File: src/rtl/score_display.sv
// Multi-digit score display: a sequential double-dabble binary-to-BCD engine driving N_DIG active-low 7-segment digits.
// Optional macro SCORE_BLINK_EN makes the win/lose glyphs blink with a BLINK_DIV-clock half-period.
module score_display #(
    parameter int VAL_W     = 10,
    parameter int N_DIG     = 4,
    parameter int BLINK_DIV = 25000000
) (
    input  logic                 clk,
    input  logic                 rst_n,
    input  logic [VAL_W-1:0]     value,
    input  logic [1:0]           mode,
    input  logic                 load,
    output logic                 busy,
    output logic                 done,
    output logic [7*N_DIG-1:0]   seg
);

    localparam int BCD_W = 4 * N_DIG;
    localparam int CNT_W = $clog2(VAL_W + 1);

    localparam logic [6:0] G_DASH  = 7'b0111111;
    localparam logic [6:0] G_BLANK = 7'b1111111;
    localparam logic [6:0] G_WIN   = 7'b0001100;
    localparam logic [6:0] G_LOSE  = 7'b1000010;

    typedef enum logic [1:0] {IDLE, CONV, UPDATE} state_t;

    state_t             state_q, state_d;
    logic [VAL_W-1:0]   val_q, val_d;
    logic [1:0]         mode_q, mode_d;
    logic [BCD_W-1:0]   bcd_q, bcd_d;
    logic               ovf_q, ovf_d;
    logic [CNT_W-1:0]   cnt_q, cnt_d;
    logic [7*N_DIG-1:0] seg_q, seg_d;
    logic               done_q, done_d;
    logic [BCD_W-1:0]   bcd_adj;
    logic [7*N_DIG-1:0] seg_new;
    logic               lead;

    function automatic logic [6:0] digit_glyph(input logic [3:0] d);
        case (d)
            4'd0:    digit_glyph = 7'b1000000;
            4'd1:    digit_glyph = 7'b1111001;
            4'd2:    digit_glyph = 7'b0100100;
            4'd3:    digit_glyph = 7'b0110000;
            4'd4:    digit_glyph = 7'b0011001;
            4'd5:    digit_glyph = 7'b0010010;
            4'd6:    digit_glyph = 7'b0000010;
            4'd7:    digit_glyph = 7'b1111000;
            4'd8:    digit_glyph = 7'b0000000;
            4'd9:    digit_glyph = 7'b0010000;
            default: digit_glyph = G_DASH;
        endcase
    endfunction

    // Add-3 correction applied to every nibble before each shift.
    always_comb begin
        bcd_adj = bcd_q;
        for (int i = 0; i < N_DIG; i++) begin
            if (bcd_q[4*i +: 4] >= 4'd5) begin
                bcd_adj[4*i +: 4] = bcd_q[4*i +: 4] + 4'd3;
            end
        end
    end

    // Display image built from the finished BCD word; digits above the leading non-zero one stay blank.
    always_comb begin
        seg_new = '1;
        lead    = 1'b1;
        case (mode_q)
            2'd0: begin
                if (ovf_q) begin
                    for (int k = 0; k < N_DIG; k++) seg_new[7*k +: 7] = G_DASH;
                end else begin
                    for (int k = N_DIG - 1; k >= 0; k--) begin
                        if (!(lead && (bcd_q[4*k +: 4] == 4'd0) && (k != 0))) begin
                            seg_new[7*k +: 7] = digit_glyph(bcd_q[4*k +: 4]);
                            lead = 1'b0;
                        end
                    end
                end
            end
            2'd1:    seg_new[7*(N_DIG-1) +: 7] = G_WIN;
            2'd2:    seg_new[7*(N_DIG-1) +: 7] = G_LOSE;
            default: seg_new[7*(N_DIG-1) +: 7] = G_BLANK;
        endcase
    end

    always_comb begin
        state_d = state_q;
        val_d   = val_q;
        mode_d  = mode_q;
        bcd_d   = bcd_q;
        ovf_d   = ovf_q;
        cnt_d   = cnt_q;
        seg_d   = seg_q;
        done_d  = 1'b0;
        case (state_q)
            IDLE: begin
                if (load) begin
                    val_d   = value;
                    mode_d  = mode;
                    bcd_d   = '0;
                    ovf_d   = 1'b0;
                    cnt_d   = CNT_W'(VAL_W);
                    state_d = CONV;
                end
            end
            CONV: begin
                bcd_d = {bcd_adj[BCD_W-2:0], val_q[VAL_W-1]};
                ovf_d = ovf_q | bcd_adj[BCD_W-1];
                val_d = val_q << 1;
                cnt_d = cnt_q - 1'b1;
                if (cnt_q == CNT_W'(1)) state_d = UPDATE;
            end
            UPDATE: begin
                seg_d   = seg_new;
                done_d  = 1'b1;
                state_d = IDLE;
            end
            default: state_d = IDLE;
        endcase
    end

    always_ff @(posedge clk or negedge rst_n) begin
        if (!rst_n) begin
            state_q <= IDLE;
            val_q   <= '0;
            mode_q  <= 2'd0;
            bcd_q   <= '0;
            ovf_q   <= 1'b0;
            cnt_q   <= '0;
            seg_q   <= '1;
            done_q  <= 1'b0;
        end else begin
            state_q <= state_d;
            val_q   <= val_d;
            mode_q  <= mode_d;
            bcd_q   <= bcd_d;
            ovf_q   <= ovf_d;
            cnt_q   <= cnt_d;
            seg_q   <= seg_d;
            done_q  <= done_d;
        end
    end

    assign busy = (state_q != IDLE);
    assign done = done_q;

`ifdef SCORE_BLINK_EN
    localparam int BL_W = $clog2(BLINK_DIV + 1);

    logic [BL_W-1:0] blink_cnt_q, blink_cnt_d;
    logic            phase_q, phase_d;
    logic [1:0]      disp_mode_q, disp_mode_d;

    // Restarting on each update keeps a fresh glyph visible for a full half-period.
    always_comb begin
        blink_cnt_d = blink_cnt_q + 1'b1;
        phase_d     = phase_q;
        disp_mode_d = disp_mode_q;
        if (blink_cnt_q == BL_W'(BLINK_DIV - 1)) begin
            blink_cnt_d = '0;
            phase_d     = ~phase_q;
        end
        if (done_d) begin
            blink_cnt_d = '0;
            phase_d     = 1'b0;
            disp_mode_d = mode_q;
        end
    end

    always_ff @(posedge clk or negedge rst_n) begin
        if (!rst_n) begin
            blink_cnt_q <= '0;
            phase_q     <= 1'b0;
            disp_mode_q <= 2'd3;
        end else begin
            blink_cnt_q <= blink_cnt_d;
            phase_q     <= phase_d;
            disp_mode_q <= disp_mode_d;
        end
    end

    assign seg = (phase_q && (disp_mode_q == 2'd1 || disp_mode_q == 2'd2)) ? '1 : seg_q;
`else
    assign seg = seg_q;
`endif

endmodule

File: config.mk
export PLATFORM = ihp-sg13g2
export DESIGN_NAME = score_display
export DESIGN_NICKNAME = d
export VERILOG_FILES = /design/src/rtl/score_display.sv
export SDC_FILE = /design/constraint.sdc
export NUM_CORES = 1
export LEC_CHECK = 0
export BUFFER_PORTS_ARGS = -buffer_cell sg13g2_buf_4
export CAP_MARGIN = 20
export CORE_MARGIN = 20
export CORE_UTILIZATION = 35
export DETAILED_ROUTE_END_ITERATION = 8
export GPL_ROUTABILITY_DRIVEN = 1
export GPL_TIMING_DRIVEN = 0
export PLACE_DENSITY = 0.67
export REMOVE_ABC_BUFFERS = 1
export SKIP_LAST_GASP = 1
export SLEW_MARGIN = 0
export SYNTH_ARGS = -nofsm -noshare
export SYNTH_HDL_FRONTEND = slang
export SYNTH_SLANG_ARGS = --single-unit
File: constraint.sdc
create_clock -name clk -period 1.1 [get_ports clk]
set_input_delay 0.11 -clock clk [delete_from_list [all_inputs] [get_ports clk]]
set_output_delay 0.11 -clock clk [all_outputs]
set_load 0.005 [all_outputs]
File: ihp-sg13g2_excerpts/config.mk
# From ihp-sg13g2/config.mk (excerpt)
# The design's config.mk overrides what is set with ?=.
export DONT_USE_CELLS += \
sg13g2_lgcp_1 \
sg13g2_sighold \
sg13g2_slgcp_1 \
sg13g2_dfrbp_2
export IO_PLACER_V ?= Metal2
export IO_PLACER_H ?= Metal3
export CORE_MARGIN ?= 17.5
export PLACE_DENSITY ?= 0.65
export MIN_ROUTING_LAYER    ?= Metal2
export MAX_ROUTING_LAYER    ?= Metal5
File: ihp-sg13g2_excerpts/tech.lef
# From ihp-sg13g2/lef/sg13g2_tech.lef (excerpt)
LAYER Metal2
  TYPE ROUTING ;
  DIRECTION VERTICAL ;
  PITCH 0.48 ;
  WIDTH 0.20 ;
END Metal2
LAYER Metal3
  TYPE ROUTING ;
  DIRECTION HORIZONTAL ;
  PITCH 0.42 ;
  WIDTH 0.20 ;
END Metal3
LAYER Metal4
  TYPE ROUTING ;
  DIRECTION VERTICAL ;
  PITCH 0.48 ;
  WIDTH 0.20 ;
END Metal4
LAYER Metal5
  TYPE ROUTING ;
  DIRECTION HORIZONTAL ;
  PITCH 0.42 ;
  WIDTH 0.20 ;
END Metal5
# From ihp-sg13g2/lef/sg13g2_stdcell.lef (excerpt)
SITE CoreSite
  CLASS CORE ;
  SIZE 0.48 BY 3.78 ;
END CoreSite
File: ihp-sg13g2_excerpts/setRC.tcl
# From ihp-sg13g2/setRC.tcl (excerpt)
# Resistance in kohm and capacitance in pF, per um of wire. Final timing uses extracted values instead.
set_layer_rc -layer Metal2 -resistance 2.53519E-03 -capacitance 1.69121E-04
set_layer_rc -layer Metal3 -resistance 1.54329E-03 -capacitance 1.82832E-04
set_layer_rc -layer Metal4 -resistance 6.31424E-04 -capacitance 1.66454E-04
set_layer_rc -layer Metal5 -resistance 6.84051E-04 -capacitance 8.57431E-05
set_wire_rc -signal -resistance 2.07259E-03 -capacitance 1.73072E-04
set_wire_rc -clock -resistance 2.48603E-03 -capacitance 1.44812E-04
File: ihp-sg13g2_excerpts/cells.lib
/* Excerpt of the cell library that the flow read, with its values unchanged. Cells: for some kinds
   of gate, the type with the most total area after synthesis of the first run. Some cells of the
   worst setup path after layout of the first run are included. Delay tables are given for some arcs
   of that path. The other tables are samples, cut to their first index points. Everything else is
   left out. */
/* ihp-sg13g2/lib/sg13g2_stdcell_typ_1p20V_25C.lib */
library (sg13g2_stdcell_typ_1p20V_25C) {
  delay_model : table_lookup;
  capacitive_load_unit (1,pf);
  leakage_power_unit : "1pW";
  time_unit : "1ns";
  voltage_unit : "1V";
  input_threshold_pct_fall : 50;
  input_threshold_pct_rise : 50;
  nom_temperature : 25;
  nom_voltage : 1.2;
  output_threshold_pct_fall : 50;
  output_threshold_pct_rise : 50;
  slew_lower_threshold_pct_fall : 20;
  slew_lower_threshold_pct_rise : 20;
  slew_upper_threshold_pct_fall : 80;
  slew_upper_threshold_pct_rise : 80;
  operating_conditions (sg13g2_stdcell_typ_1p20V_25C) {
    process : 1;
    temperature : 25;
    voltage : 1.2;
  }
  power_lut_template (POWER_7x7ds1) {
    variable_1 : input_transition_time;
    variable_2 : total_output_net_capacitance;
  }
  lu_table_template (TIMING_DELAY_7x7ds1) {
    variable_1 : input_net_transition;
    variable_2 : total_output_net_capacitance;
  }
  power_lut_template (passive_POWER_7x1ds1) {
    variable_1 : input_transition_time;
  }
  cell (sg13g2_buf_8) {
    area : 23.5872;
    pin (X) {
      direction : "output";
      function : "A";
      max_capacitance : 2.4;
      timing () {
        related_pin : "A";
        timing_sense : positive_unate;
        timing_type : combinational;
        cell_fall (TIMING_DELAY_7x7ds1) {
          index_1 ("0.0186, 0.0966, 0.174, 0.3294, 0.6408, 1.263, 2.5074");
          index_2 ("0.001, 0.1872, 0.312, 0.5184, 0.864, 1.44, 2.4");
          values ( \
            "0.0630408, 0.128584, 0.164302, 0.222447, 0.319423, 0.480942, 0.749679", \
            "0.100198, 0.166951, 0.202729, 0.260967, 0.357986, 0.519298, 0.787991", \
            "0.124937, 0.193854, 0.229647, 0.287936, 0.384826, 0.546217, 0.814808", \
            "0.160674, 0.234479, 0.270332, 0.328381, 0.425315, 0.58644, 0.855168", \
            "0.209615, 0.292884, 0.329405, 0.386781, 0.483137, 0.643491, 0.912004", \
            "0.270826, 0.368124, 0.405768, 0.465241, 0.5607, 0.720198, 0.98756", \
            "0.347584, 0.465706, 0.509064, 0.569767, 0.666411, 0.82741, 1.09411" \
          );
        }
      }
    }
    pin (A) {
      direction : "input";
      capacitance : 0.00856578;
    }
  }
  cell (sg13g2_dfrbpq_1) {
    area : 48.9888;
    cell_leakage_power : 510.516;
    pin (Q) {
      direction : "output";
      function : "IQ";
      max_capacitance : 0.3;
    }
    pin (CLK) {
      direction : "input";
      capacitance : 0.00276968;
      internal_power () {
        rise_power (passive_POWER_7x1ds1) {
          index_1 ("0.0186, 0.0966, 0.174");
          values ( \
            "0.0110468, 0.0106605, 0.0106869" \
          );
        }
      }
    }
    pin (D) {
      direction : "input";
      capacitance : 0.00141962;
    }
    pin (RESET_B) {
      direction : "input";
      capacitance : 0.00508666;
    }
    ff (IQ,IQN) {
      clear : "RESET_B'";
      clocked_on : "CLK";
      next_state : "D";
    }
  }
  cell (sg13g2_dfrbpq_2) {
    area : 50.8032;
    pin (Q) {
      direction : "output";
      function : "IQ";
      max_capacitance : 0.6;
      timing () {
        related_pin : "CLK";
        timing_sense : non_unate;
        timing_type : rising_edge;
        cell_fall (TIMING_DELAY_7x7ds1) {
          index_1 ("0.0186, 0.0966, 0.174, 0.3294, 0.6408, 1.263, 2.5074");
          index_2 ("0.001, 0.0468, 0.078, 0.1296, 0.216, 0.36, 0.6");
          values ( \
            "0.166796, 0.229169, 0.264228, 0.321604, 0.417295, 0.576601, 0.841756", \
            "0.204373, 0.266674, 0.301771, 0.359087, 0.454836, 0.614001, 0.879566", \
            "0.229688, 0.291984, 0.327085, 0.384473, 0.480137, 0.639458, 0.904642", \
            "0.266348, 0.328652, 0.363775, 0.42114, 0.516847, 0.676008, 0.941281", \
            "0.317347, 0.379652, 0.414753, 0.472102, 0.567793, 0.727, 0.992259", \
            "0.386113, 0.448498, 0.483598, 0.540978, 0.636648, 0.795895, 1.06114", \
            "0.47277, 0.535037, 0.570129, 0.627507, 0.723248, 0.882508, 1.14765" \
          );
        }
      }
    }
    pin (CLK) {
      direction : "input";
      capacitance : 0.00277906;
    }
    pin (D) {
      direction : "input";
      capacitance : 0.00142328;
    }
    pin (RESET_B) {
      direction : "input";
      capacitance : 0.00513072;
    }
    ff (IQ,IQN) {
      clear : "RESET_B'";
      clocked_on : "CLK";
      next_state : "D";
    }
  }
  cell (sg13g2_mux2_1) {
    area : 18.144;
    cell_leakage_power : 246.339;
    pin (X) {
      direction : "output";
      function : "(!S*A0)+(S*A1)";
      max_capacitance : 0.3;
    }
    pin (A0) {
      direction : "input";
      capacitance : 0.00278055;
    }
    pin (A1) {
      direction : "input";
      capacitance : 0.00288461;
    }
    pin (S) {
      direction : "input";
      capacitance : 0.00505031;
    }
  }
  cell (sg13g2_o21ai_1) {
    area : 9.072;
    cell_leakage_power : 126.64;
    pin (Y) {
      direction : "output";
      function : "!((A1+A2)*B1)";
      max_capacitance : 0.3;
      internal_power () {
        related_pin : "B1";
        rise_power (POWER_7x7ds1) {
          index_1 ("0.0186, 0.0966, 0.174");
          index_2 ("0.001, 0.0234, 0.039");
          values ( \
            "0.00172614, 0.00224959, 0.00224182", \
            "0.00156982, 0.00200902, 0.00204874", \
            "0.00172095, 0.00186158, 0.00200056" \
          );
        }
      }
    }
    pin (A1) {
      direction : "input";
      capacitance : 0.00337155;
    }
    pin (A2) {
      direction : "input";
      capacitance : 0.0033406;
    }
    pin (B1) {
      direction : "input";
      capacitance : 0.00320963;
    }
  }
}
**The excerpt's cells in the synthesized netlist of the first run**

Instances and area:

| cell type | number | total area (µm²) |
|---|---|---|
| dfrbpq_1 | 64 | 3135.3 |
| o21ai_1 | 60 | 544.3 |
| mux2_1 | 21 | 381.0 |
| types not in the excerpt (25) | 269 | 2253.1 |
| all cells | 414 | 6313.7 |

**Worst setup path after layout of the first run, arc by arc**

Loads are pin plus wire capacitance. Wire resistance can move a delay away from a plain table lookup.

- Path kind: register to register
- Clock arrival at the launching flip-flop: 0.3339 ns

Arc by arc:

| cell type | pins | transitions | input wire delay (ns) | input slew (ns) | fanout | output load (pF) | cell delay (ns) |
|---|---|---|---|---|---|---|---|
| dfrbpq_2 | CLK -> Q | rise -> fall | 0.0000 | 0.0310 | 4 | 0.0161 | 0.1932 |
| nand2b_2 | A_N -> Y | fall -> fall | 0.0001 | 0.0375 | 2 | 0.0154 | 0.1261 |
| buf_8 | A -> X | fall -> fall | 0.0003 | 0.0621 | 3 | 0.0149 | 0.0887 |
| nor3_2 | A -> Y | fall -> rise | 0.0002 | 0.0226 | 4 | 0.0237 | 0.1724 |
| buf_2 | A -> X | rise -> rise | 0.0001 | 0.1814 | 5 | 0.0224 | 0.1532 |
| nand3_1 | A -> Y | rise -> fall | 0.0004 | 0.0599 | 1 | 0.0042 | 0.0776 |
| o21ai_1 | A1 -> Y | fall -> rise | 0.0000 | 0.0641 | 1 | 0.0040 | 0.1050 |

- Arrival: 1.2514 ns
- Required time: 1.3019 ns
- Slack: 0.0505 ns

==> results of run 1 <==
## cell families after synthesis
family / synth area share
XOR/XNOR: 0.0230
AO/OA/AOI/OAI: 0.157
buffers and inverters: 0.0790
AND/OR/NAND/NOR: 0.184
multiplexers: 0.0603
flip-flops: 0.497
## metal layers
metal,vias up,GRT usage
Metal3,64,0.0921
Metal1,1627,-
Metal2,1372,0.141
Metal4,2,0
Metal5,-,0
## placed cells by master (no fill, tap or decap), types with 11 or more instances in the layout
cell / Yosys / layout
sg13g2_a21oi_1: 22 / 22
sg13g2_inv_1: 46 / 46
sg13g2_buf_8: 0 / 17
sg13g2_mux2_1: 21 / 21
sg13g2_a22oi_1: 11 / 11
sg13g2_nand2_1: 46 / 46
sg13g2_buf_1: 31 / 40
sg13g2_nand3_1: 13 / 13
sg13g2_nand2b_1: 12 / 11
sg13g2_o21ai_1: 60 / 60
sg13g2_buf_4: 1 / 59
sg13g2_nor2_1: 20 / 18
sg13g2_dfrbpq_1: 64 / 61
sg13g2_nor3_1: 16 / 16
## state kept, by name, summed over array words and instances, names as in the netlist
register and flops:
cnt_q 4, state_q 2, ovf_q 1, val_q 10, done 1, mode_q 2
bcd_q 16, seg 28
## layout make-up
class / count / area (µm²) / share of cell area
Clock buffer: 17 / 392 / 0.0499
Inverter: 46 / 250 / 0.0319
Multi-Input combinational cell: 271 / 2720 / 0.347
Sequential cell: 64 / 3140 / 0.400
Timing Repair Buffer: 115 / 1340 / 0.171
## worst min-delay path, delay by kind of cell
| kind | cells | cell delay (ns) |
|---|---|---|
| and+or+nand+nor | 1 | 0.07 |
| buffers and inverters | 1 | 0.06 |
| AOI/OAI and AO/OA | 2 | 0.12 |
## where the power goes
part | switching, W | internal, W
sequential | 0.000297 | 0.00409
combinational | 0.00159 | 0.00144
clock | 0.000642 | 0.00109
## final timing paths
kind                            end  slack, ns  cells past startpoint
setup / recovery             seg[3]       0.05                      6
hold / removal             val_q[7]       0.05                      4
setup reg to reg             seg[3]       0.05                      6
hold reg to reg             seg[19]       0.28                      2
max in group asynchronous   seg[22]       0.37                      4
min in group asynchronous    seg[6]       0.15                      2
## timing repair
action | in CTS | in global routing
gates resized for setup | 21 | 25
endpoints found under the hold margin | 6 | 0
pin swaps | 6 | 4
endpoints found under the setup margin | 57 | 44
setup buffers | 9 | 6
hold buffers | 6 | 0
## through the flow
stage,power [W],area [µm²],utilization
after floorplan,0.00620,6070,-
after global placement,0.00685,6700,0.390
after detailed placement,0.00720,7110,0.413
after CTS,0.00906,7730,0.449
after global routing,0.00966,7850,0.456
final,0.00917,7850,0.456
==> flow_summary.yaml, run 1 <==
sta:
  rsz0062_at_grt: "true"
  final.min_clock_period_ns: 1.05
  finalSetupTns_ns: 0
  fin_worst_hold_slack_ns: 0.0503
  timing.fmax_ghz: 0.953
  finalSetupViolCount: 0
  hold_violations: 0
  final-max-slew-violation-count: 0
  finalWorstSetupSlack_ns: 0.0505
  maxSlewHeadroom: 0.904
  period_share: 0.954
  final.setup_skew_ns: 0.00294
  number_of_max_fanout_violations_in_the_final_report: 1
  tightestPinTransition_ns: 0.241
place:
  final_replace_weighted_congestion: 0.508
  hpwl_mm: 9.39
  worst_slack_after_detailed_placement_ns: -0.433
  placedCellCount: 481
  port-buffer-count: 44
die:
  chipWidth_um: 174
  area_enclosed_by_the_die_boundary_mm2: 0.0304
  num_rows: 34
  design.core.area_mm2: 0.0172
  design.portCount: 45
  floorplan.tapcells: 0
  die_height_um: 174
  initial_utilization: 0.367
grt:
  grt_start_max_net_pins: 17
  first_global_vias: 3157
  first_pass_grt_wire_length_mm: 19.9
  antenna_found_initial: 0
  track_usage: 0.0569
  globalRouteOverflowTotal: 0
route:
  detailroute.wirelength.metal4_um: 365
  metal2Wirelength_mm: 6.48
  drtIter0Drc: 131
  detail_route.wl_per_cell_um: 24.4
  route.detailed.drc: 0
  drt_pre_antenna_iters: 4
  vias_per_cell: 5.97
  antenna_violating_nets_post_route: 0
  drt-total-wl_mm: 12.5
  detailroute.via_count: 3065
  top_layer: "Metal5"
  wl_metal3_mm: 5.68
clock_network:
  clk_path_buf_depth: 2
  clkSinkCount: 64
  cts_max_level: 4
  cts-root-buf: "sg13g2_buf_4"
  clock_input_transition_at_the_sequential_cells_of_the_worst_setup_and_hold_paths_ns: 0.03
  worstSkewPairLatency_ns: 0.34
  cts_buf_count: 17
  cts_tree: "done"
synthesis:
  ys_seq_area_frac: 0.497
  dominantRegCellSynth: "sg13g2_dfrbpq_1"
  synth.top_cell.area_share: 0.497
  yosys-top-cells-count: "sg13g2_dfrbpq_1 (64), sg13g2_o21ai_1 (60), sg13g2_inv_1 (46), sg13g2_nand2_1 (46), sg13g2_buf_1 (31)"
  syn-mean-instance-area_um2: 15.3
  post_synth_inst_count: 414
  synth_area_leaders: "sg13g2_dfrbpq_1 (50%), sg13g2_o21ai_1 (8.6%), sg13g2_mux2_1 (6.0%)"
  netlist-cell-type-count: 28
  yosys_warnings: 1
  yosysTopAreaCell: "sg13g2_dfrbpq_1"
  synth.most_common_cell: "sg13g2_dfrbpq_1"
  netlist_area_mm2: 0.00631
  postSynthRegisterBits: 64
min_path:
  hold_path_class: "in2reg"
  worstHoldStart: "value[7]"
setup_path:
  crit_path_max_fanout: 5
  critPathArrivalTime_ns: 1.25
  critical-path-slowest-cell: "sg13g2_dfrbpq_2"
  worst_r2r_startpoint: "state_q[0]"
  path_delay_family: "simple AND/OR/NAND/NOR gates"
  start_kind: "register"
  critPathRequiredTime_ns: 1.30
  criticalPathCategory: "reg2reg"
  critical_path_buf_inv_count: 2
  path_cells: "nand2b_2 > buf_8 > nor3_2 > buf_2 > nand3_1 > o21ai_1"
  startpoint: "state_q[0]"
  worst_path_largest_cell_delay_ns: 0.19
  worst_setup_path_end_kind: "register"
power_and_ir_drop:
  static-leakage-power_nw: 629
  cell_pwr_density_mw_per_mm2: 1170
  worst_ir_drop_vdd_mv: 16.5
run_status:
  failed_checks: "fanout limit"
  run_status: "finished, violations left"
layout:
  post_route_cells_drive_above_1_share: 0.191
  nets_finish: 530
  stdcell_count: 513
  n_antenna_cell: 0
  final.fill_count: 1049
  area.growth.synth_to_final_pct: 24.3
flow_run:
  cap_violations: 0
Power figures use the tool's default switching activity.
==> run 2, diff against run 1 <==
--- a/config.mk
+++ b/config.mk
@@ -12,7 +12,7 @@
 export DETAILED_ROUTE_END_ITERATION = 8
 export GPL_ROUTABILITY_DRIVEN = 1
 export GPL_TIMING_DRIVEN = 0
-export PLACE_DENSITY = 0.67
+export PLACE_DENSITY = 0.62
 export REMOVE_ABC_BUFFERS = 1
 export SKIP_LAST_GASP = 1
 export SLEW_MARGIN = 0
==> constraint.sdc (replaced) <==
create_clock -name clk -period 1.3 [get_ports clk]
set_input_delay 0.13 -clock clk [delete_from_list [all_inputs] [get_ports clk]]
set_output_delay 0.13 -clock clk [all_outputs]
set_load 0.005 [all_outputs]
==> run 2 against run 1 <==
Net effect: the run still ends with fanout limit unresolved; wire length is 2.9% lower; clock power is 16% lower; largest cell class unchanged; setup slack better by 0.047 ns; maximum frequency is 13% lower; final area is 2.8% lower; core utilization is 1.3 points lower; non-clock buffer count is 7 lower; largest power group unchanged; die area stayed put; via count is 0.75% lower; highest routed layer is now Metal4.
==> flow_summary.yaml, run 2 (synthesis results as in run 1) <==
sta:
  final.setup_skew_ns: 0.00351
  final-max-slew-violation-count: 0
  rsz0062_at_grt: "true"
  period_share: 0.925
  fin_worst_hold_slack_ns: 0.0229
  timing.fmax_ghz: 0.832
  finalSetupViolCount: 0
  finalSetupTns_ns: 0
  maxSlewHeadroom: 0.899
  hold_violations: 0
  tightestPinTransition_ns: 0.253
  final.min_clock_period_ns: 1.20
  number_of_max_fanout_violations_in_the_final_report: 1
die:
  num_rows: 34
  design.portCount: 45
  die_height_um: 174
  design.core.area_mm2: 0.0172
  chipWidth_um: 174
  area_enclosed_by_the_die_boundary_mm2: 0.0304
  floorplan.tapcells: 0
  initial_utilization: 0.367
layout:
  n_antenna_cell: 0
  finalInstanceArea_mm2: 0.00763
  final.fill_count: 1060
  layout_common_cells: "sg13g2_dfrbpq_1 (64), sg13g2_o21ai_1 (60), sg13g2_buf_1 (53)"
  stdcell_count: 506
  nets_finish: 523
  multi_input_comb_area_mm2: 0.00269
  final_common_cell: "sg13g2_dfrbpq_1"
  layout.area.seq_mm2: 0.00314
  number_of_flip_flops_under_the_largest_register_name: 28
  area.growth.synth_to_final_pct: 20.8
  post_route_cells_drive_above_1_share: 0.144
grt:
  antenna_found_initial: 0
  grt_start_max_net_pins: 17
  first_global_vias: 3165
  track_usage: 0.0555
  first_pass_grt_wire_length_mm: 19.6
  globalRouteOverflowTotal: 0
route:
  drt_pre_antenna_iters: 4
  vias_per_cell: 6.01
  antenna_violating_nets_post_route: 0
  route.detailed.drc: 0
  drt-total-wl_mm: 12.2
  drtIter0Drc: 125
  detail_route.wl_per_cell_um: 24.1
  detailroute.via_count: 3042
place:
  final_replace_weighted_congestion: 0.504
  placed_area_mm2: 0.00710
  hpwl_mm: 9.16
  placedCellCount: 479
  port-buffer-count: 44
setup_path:
  crit-reg2reg-capture: "val_q[3]"
  worstRegToRegCells: 6
  timing.reg2reg.setup_slack_ns: 0.1
  worst_r2r_startpoint: "state_q[0]"
  worst_setup_path_end_kind: "register"
  startpoint: "state_q[0]"
  worst_setup_path_endpoint: "val_q[3]"
  critPathRequiredTime_ns: 1.51
  critPathArrivalTime_ns: 1.41
  criticalPathCategory: "reg2reg"
  start_kind: "register"
  crit_path_max_fanout: 8
clock_network:
  cts_max_level: 4
  worstSkewPairLatency_ns: 0.33
  cts_tree: "done"
  clkSinkCount: 64
  clk_path_buf_depth: 2
  cts-root-buf: "sg13g2_buf_4"
  clock_input_transition_at_the_sequential_cells_of_the_worst_setup_and_hold_paths_ns: 0.03
  cts_buf_count: 17
flow_run:
  cap_violations: 0
min_path:
  hold_path_class: "in2reg"
power_and_ir_drop:
  cell_pwr_density_mw_per_mm2: 992
  static-leakage-power_nw: 636
  worst_ir_drop_vdd_mv: 9.57
run_status:
  run_status: "finished, violations left"
  failed_checks: "fanout limit"
## run 2: stage by stage
stage / setup slack (ns) / power (W) / utilization
floorplan: 0.0748 / 0.00524 / -
global placement: -0.326 / 0.00582 / 0.390
detailed placement: -0.340 / 0.00607 / 0.412
CTS: 0.0194 / 0.00756 / 0.441
global route: -0.00700 / 0.00799 / 0.443
finish: 0.0974 / 0.00757 / 0.443
## run 2: metal layers
| layer | vias to the layer above | share of wire | wire, µm | GRT usage |
|---|---|---|---|---|
| Metal1 | 1610 | - | - | - |
| Metal5 | - | 0 | 0 | 0 |
| Metal4 | 0 | 0.013 | 164 | 0.00104 |
| Metal2 | 1399 | 0.51 | 6240 | 0.132 |
| Metal3 | 33 | 0.47 | 5770 | 0.0934 |
## run 2: final cells by class
cell class                 instances  area share
sequential                        64       0.411
multi-input combinational        271       0.352
clock buffer                      17      0.0514
timing repair buffer             108       0.152
inverter                          46      0.0328
## run 2: worst min-delay path by stage
stage,slack [ns],cells after the start,to,start
final,0.02,3,val_q[1],value[1]
after global routing,0.03,3,val_q[1],value[1]
after CTS,0.02,3,val_q[1],value[1]
after detailed placement,0.28,2,seg[12],seg[12]
after global placement,0.27,2,seg[8],seg[8]
after floorplan,0.23,0,bcd_q[0],rst_n
## run 2: what timing repair did
item,CTS,global route
pin swaps,3,1
hold buffers,3,0
setup buffers,4,3
endpoints found under the hold margin,3,0
resized for setup,3,5
gates cloned,0,0
endpoints found under the setup margin,24,30
## run 2: worst max-delay path, cell delays in order (launching register included)
cell and delay (ns):
sg13g2_dfrbpq_1 0.19, sg13g2_buf_1 0.15, sg13g2_nor2_1 0.11, sg13g2_or2_1 0.09
sg13g2_buf_1 0.12, sg13g2_buf_1 0.23, sg13g2_mux2_1 0.20
## run 2: power breakdown
group          internal, W  switching (W)  total, W
combinational      0.00110        0.00134   0.00244
clock             0.000924       0.000533   0.00146
sequential         0.00346       0.000211   0.00367
total              0.00548        0.00209   0.00757
==> run 3, diff against run 2 <==
--- a/config.mk
+++ b/config.mk
@@ -7,10 +7,8 @@
 export LEC_CHECK = 0
 export BUFFER_PORTS_ARGS = -buffer_cell sg13g2_buf_4
 export CAP_MARGIN = 20
-export CORE_MARGIN = 20
 export CORE_UTILIZATION = 35
 export DETAILED_ROUTE_END_ITERATION = 8
-export GPL_ROUTABILITY_DRIVEN = 1
 export GPL_TIMING_DRIVEN = 0
 export PLACE_DENSITY = 0.62
 export REMOVE_ABC_BUFFERS = 1
==> constraint.sdc (replaced) <==
create_clock -name clk -period 1.4 [get_ports clk]
set_input_delay 0.14 -clock clk [delete_from_list [all_inputs] [get_ports clk]]
set_output_delay 0.14 -clock clk [all_outputs]
set_load 0.005 [all_outputs]
==> run 3 against run 2 <==
Net effect: total power shrank 7.3%; largest cell class unchanged; sequential cell count is the same; via count shrank 2.0%; highest routed layer unchanged; register-to-register slack gained 0.02 ns; clock power shrank 6%; global-route usage grew 0.37 points; the run still ends with fanout limit unresolved; sequential share of layout area grew 0.18 points; die area shrank 5.7%; clock skew is essentially flat; non-clock buffer count shrank 2; clock-buffer cell count is the same.
==> flow_summary.yaml, run 3 (synthesis results as in run 1) <==
run_status:
  run_status: "finished, violations left"
  failed_checks: "fanout limit"
setup_path:
  worstRegToRegCells: 6
  crit_path_max_fanout: 8
  critPathRequiredTime_ns: 1.60
  worst_setup_path_end_kind: "register"
  criticalPathCategory: "reg2reg"
  worst_r2r_startpoint: "state_q[0]"
  critPathArrivalTime_ns: 1.49
  startpoint: "state_q[0]"
  start_kind: "register"
layout:
  nets_finish: 521
  area.growth.synth_to_final_pct: 20.3
  number_of_flip_flops_under_the_largest_register_name: 28
  post_route_cells_drive_above_1_share: 0.135
  n_antenna_cell: 0
  final.fill_count: 1095
  layout_common_cells: "sg13g2_dfrbpq_1 (64), sg13g2_o21ai_1 (60), sg13g2_buf_1 (54)"
  final_common_cell: "sg13g2_dfrbpq_1"
  stdcell_count: 504
sta:
  period_share: 0.917
  tightestPinTransition_ns: 0.313
  hold_violations: 0
  maxSlewHeadroom: 0.875
  final.setup_skew_ns: 0.00311
  rsz0062_at_grt: "false"
  number_of_max_fanout_violations_in_the_final_report: 1
  final-max-slew-violation-count: 0
  finalSetupViolCount: 0
  finalWorstSetupSlack_ns: 0.116
  timing.fmax_ghz: 0.779
  fin_worst_hold_slack_ns: 0.0117
  final.min_clock_period_ns: 1.28
die:
  num_rows: 35
  design.portCount: 45
  initial_utilization: 0.356
  area_enclosed_by_the_die_boundary_mm2: 0.0287
  die_height_um: 169
  chipWidth_um: 169
  floorplan.tapcells: 0
  design.core.area_mm2: 0.0177
grt:
  antenna_found_initial: 0
  track_usage: 0.0592
  globalRouteOverflowTotal: 0
  grt_start_max_net_pins: 17
  first_global_vias: 3114
  first_pass_grt_wire_length_mm: 19.4
clock_network:
  worstSkewPairLatency_ns: 0.33
  clk_path_buf_depth: 2
  cts_tree: "done"
  cts_max_level: 4
  clock_input_transition_at_the_sequential_cells_of_the_worst_setup_and_hold_paths_ns: 0.03
  clkSinkCount: 64
  cts_buf_count: 17
  cts-root-buf: "sg13g2_buf_4"
power_and_ir_drop:
  p_total_w: 0.00701
  seqPwrFrac: 0.484
  static-leakage-power_nw: 673
  swShare: 0.276
  netSwitchingPower_w: 0.00194
  combinational_share_of_power: 0.321
  cell_pwr_density_mw_per_mm2: 924
  share_clk_of_total_power: 0.195
  cell_internal_pwr_w: 0.00508
  worst_ir_drop_vdd_mv: 13.1
route:
  antenna_violating_nets_post_route: 0
  drt-total-wl_mm: 11.9
  detailroute.via_count: 2982
  drt_pre_antenna_iters: 4
  detail_route.wl_per_cell_um: 23.6
  drtIter0Drc: 166
  vias_per_cell: 5.92
  route.detailed.drc: 0
place:
  worst_slack_after_detailed_placement_ns: -0.0733
  final_replace_weighted_congestion: 0.490
  hpwl_mm: 8.99
  port-buffer-count: 44
  placedCellCount: 482
min_path:
  worstHoldStart: "value[1]"
  hold_path_class: "in2reg"
  holdPathStages: 3
flow_run:
  cap_violations: 0
==> run 3: cell types whose count changed in the layout (fill, tap and decap cells not counted), sizes merged <==
cell  previous run  this run
buf            122       120
==> run 3: what timing repair did <==
action	CTS	global route
hold buffers	3	0
pin swaps	2	1
setup buffers	2	0
endpoints found under the setup margin	10	14
hold endpoints to repair	3	0
resized for setup	0	3
==> run 3: final timing paths <==
path                            end  slack, ns
max reg2reg                  seg[8]       0.12
min reg2reg                 seg[16]       0.28
min in group asynchronous  val_q[7]       0.27
min                        val_q[1]       0.01
max in group asynchronous   seg[18]       0.46
max                          seg[8]       0.12
==> run 3: worst max-delay path, cell delays in order, from the launching register on <==
cell,delay (ns)
sg13g2_dfrbpq_1,0.20
sg13g2_nand2b_2,0.14
sg13g2_buf_1,0.18
sg13g2_nor3_2,0.29
sg13g2_nand3_1,0.14
sg13g2_buf_4,0.12
sg13g2_o21ai_1,0.09
==> run 3: layer usage <==
layer | global-route usage | wire (µm) | vias to the layer above
Metal1 | - | - | 1602
Metal2 | 0.144 | 6290 | 1345
Metal3 | 0.0977 | 5500 | 35
Metal4 | 0 | 119 | 0
Metal5 | 0 | 0 | -
==> run 3: area by class of cell <==
type | count | area (µm²) | share of cell area
multi-input cells | 271 | 2680 | 0.353
repair buffers | 106 | 1140 | 0.150
flip-flops and latches | 64 | 3140 | 0.413
inverters | 46 | 250 | 0.0330
clock buffers | 17 | 392 | 0.0516
==> run 3: through the flow <==
stage / setup TNS (ns) / cell area (µm²) / utilization
floorplan: 0 / 6070 / -
global placement: -3.91 / 6700 / 0.378
detailed placement: -0.395 / 7120 / 0.402
CTS: 0 / 7590 / 0.428
global route: 0 / 7590 / 0.429
finish: 0 / 7590 / 0.429
==> run 3: power by group through the flow <==
stage                     Clock (W)  Sequential, W  Combinational [W]
final                       0.00137        0.00340            0.00225
after global routing        0.00149        0.00344            0.00251
after CTS                   0.00140        0.00340            0.00224
after detailed placement          0        0.00342            0.00223
after global placement            0        0.00372            0.00166
after floorplan                   0        0.00359            0.00127
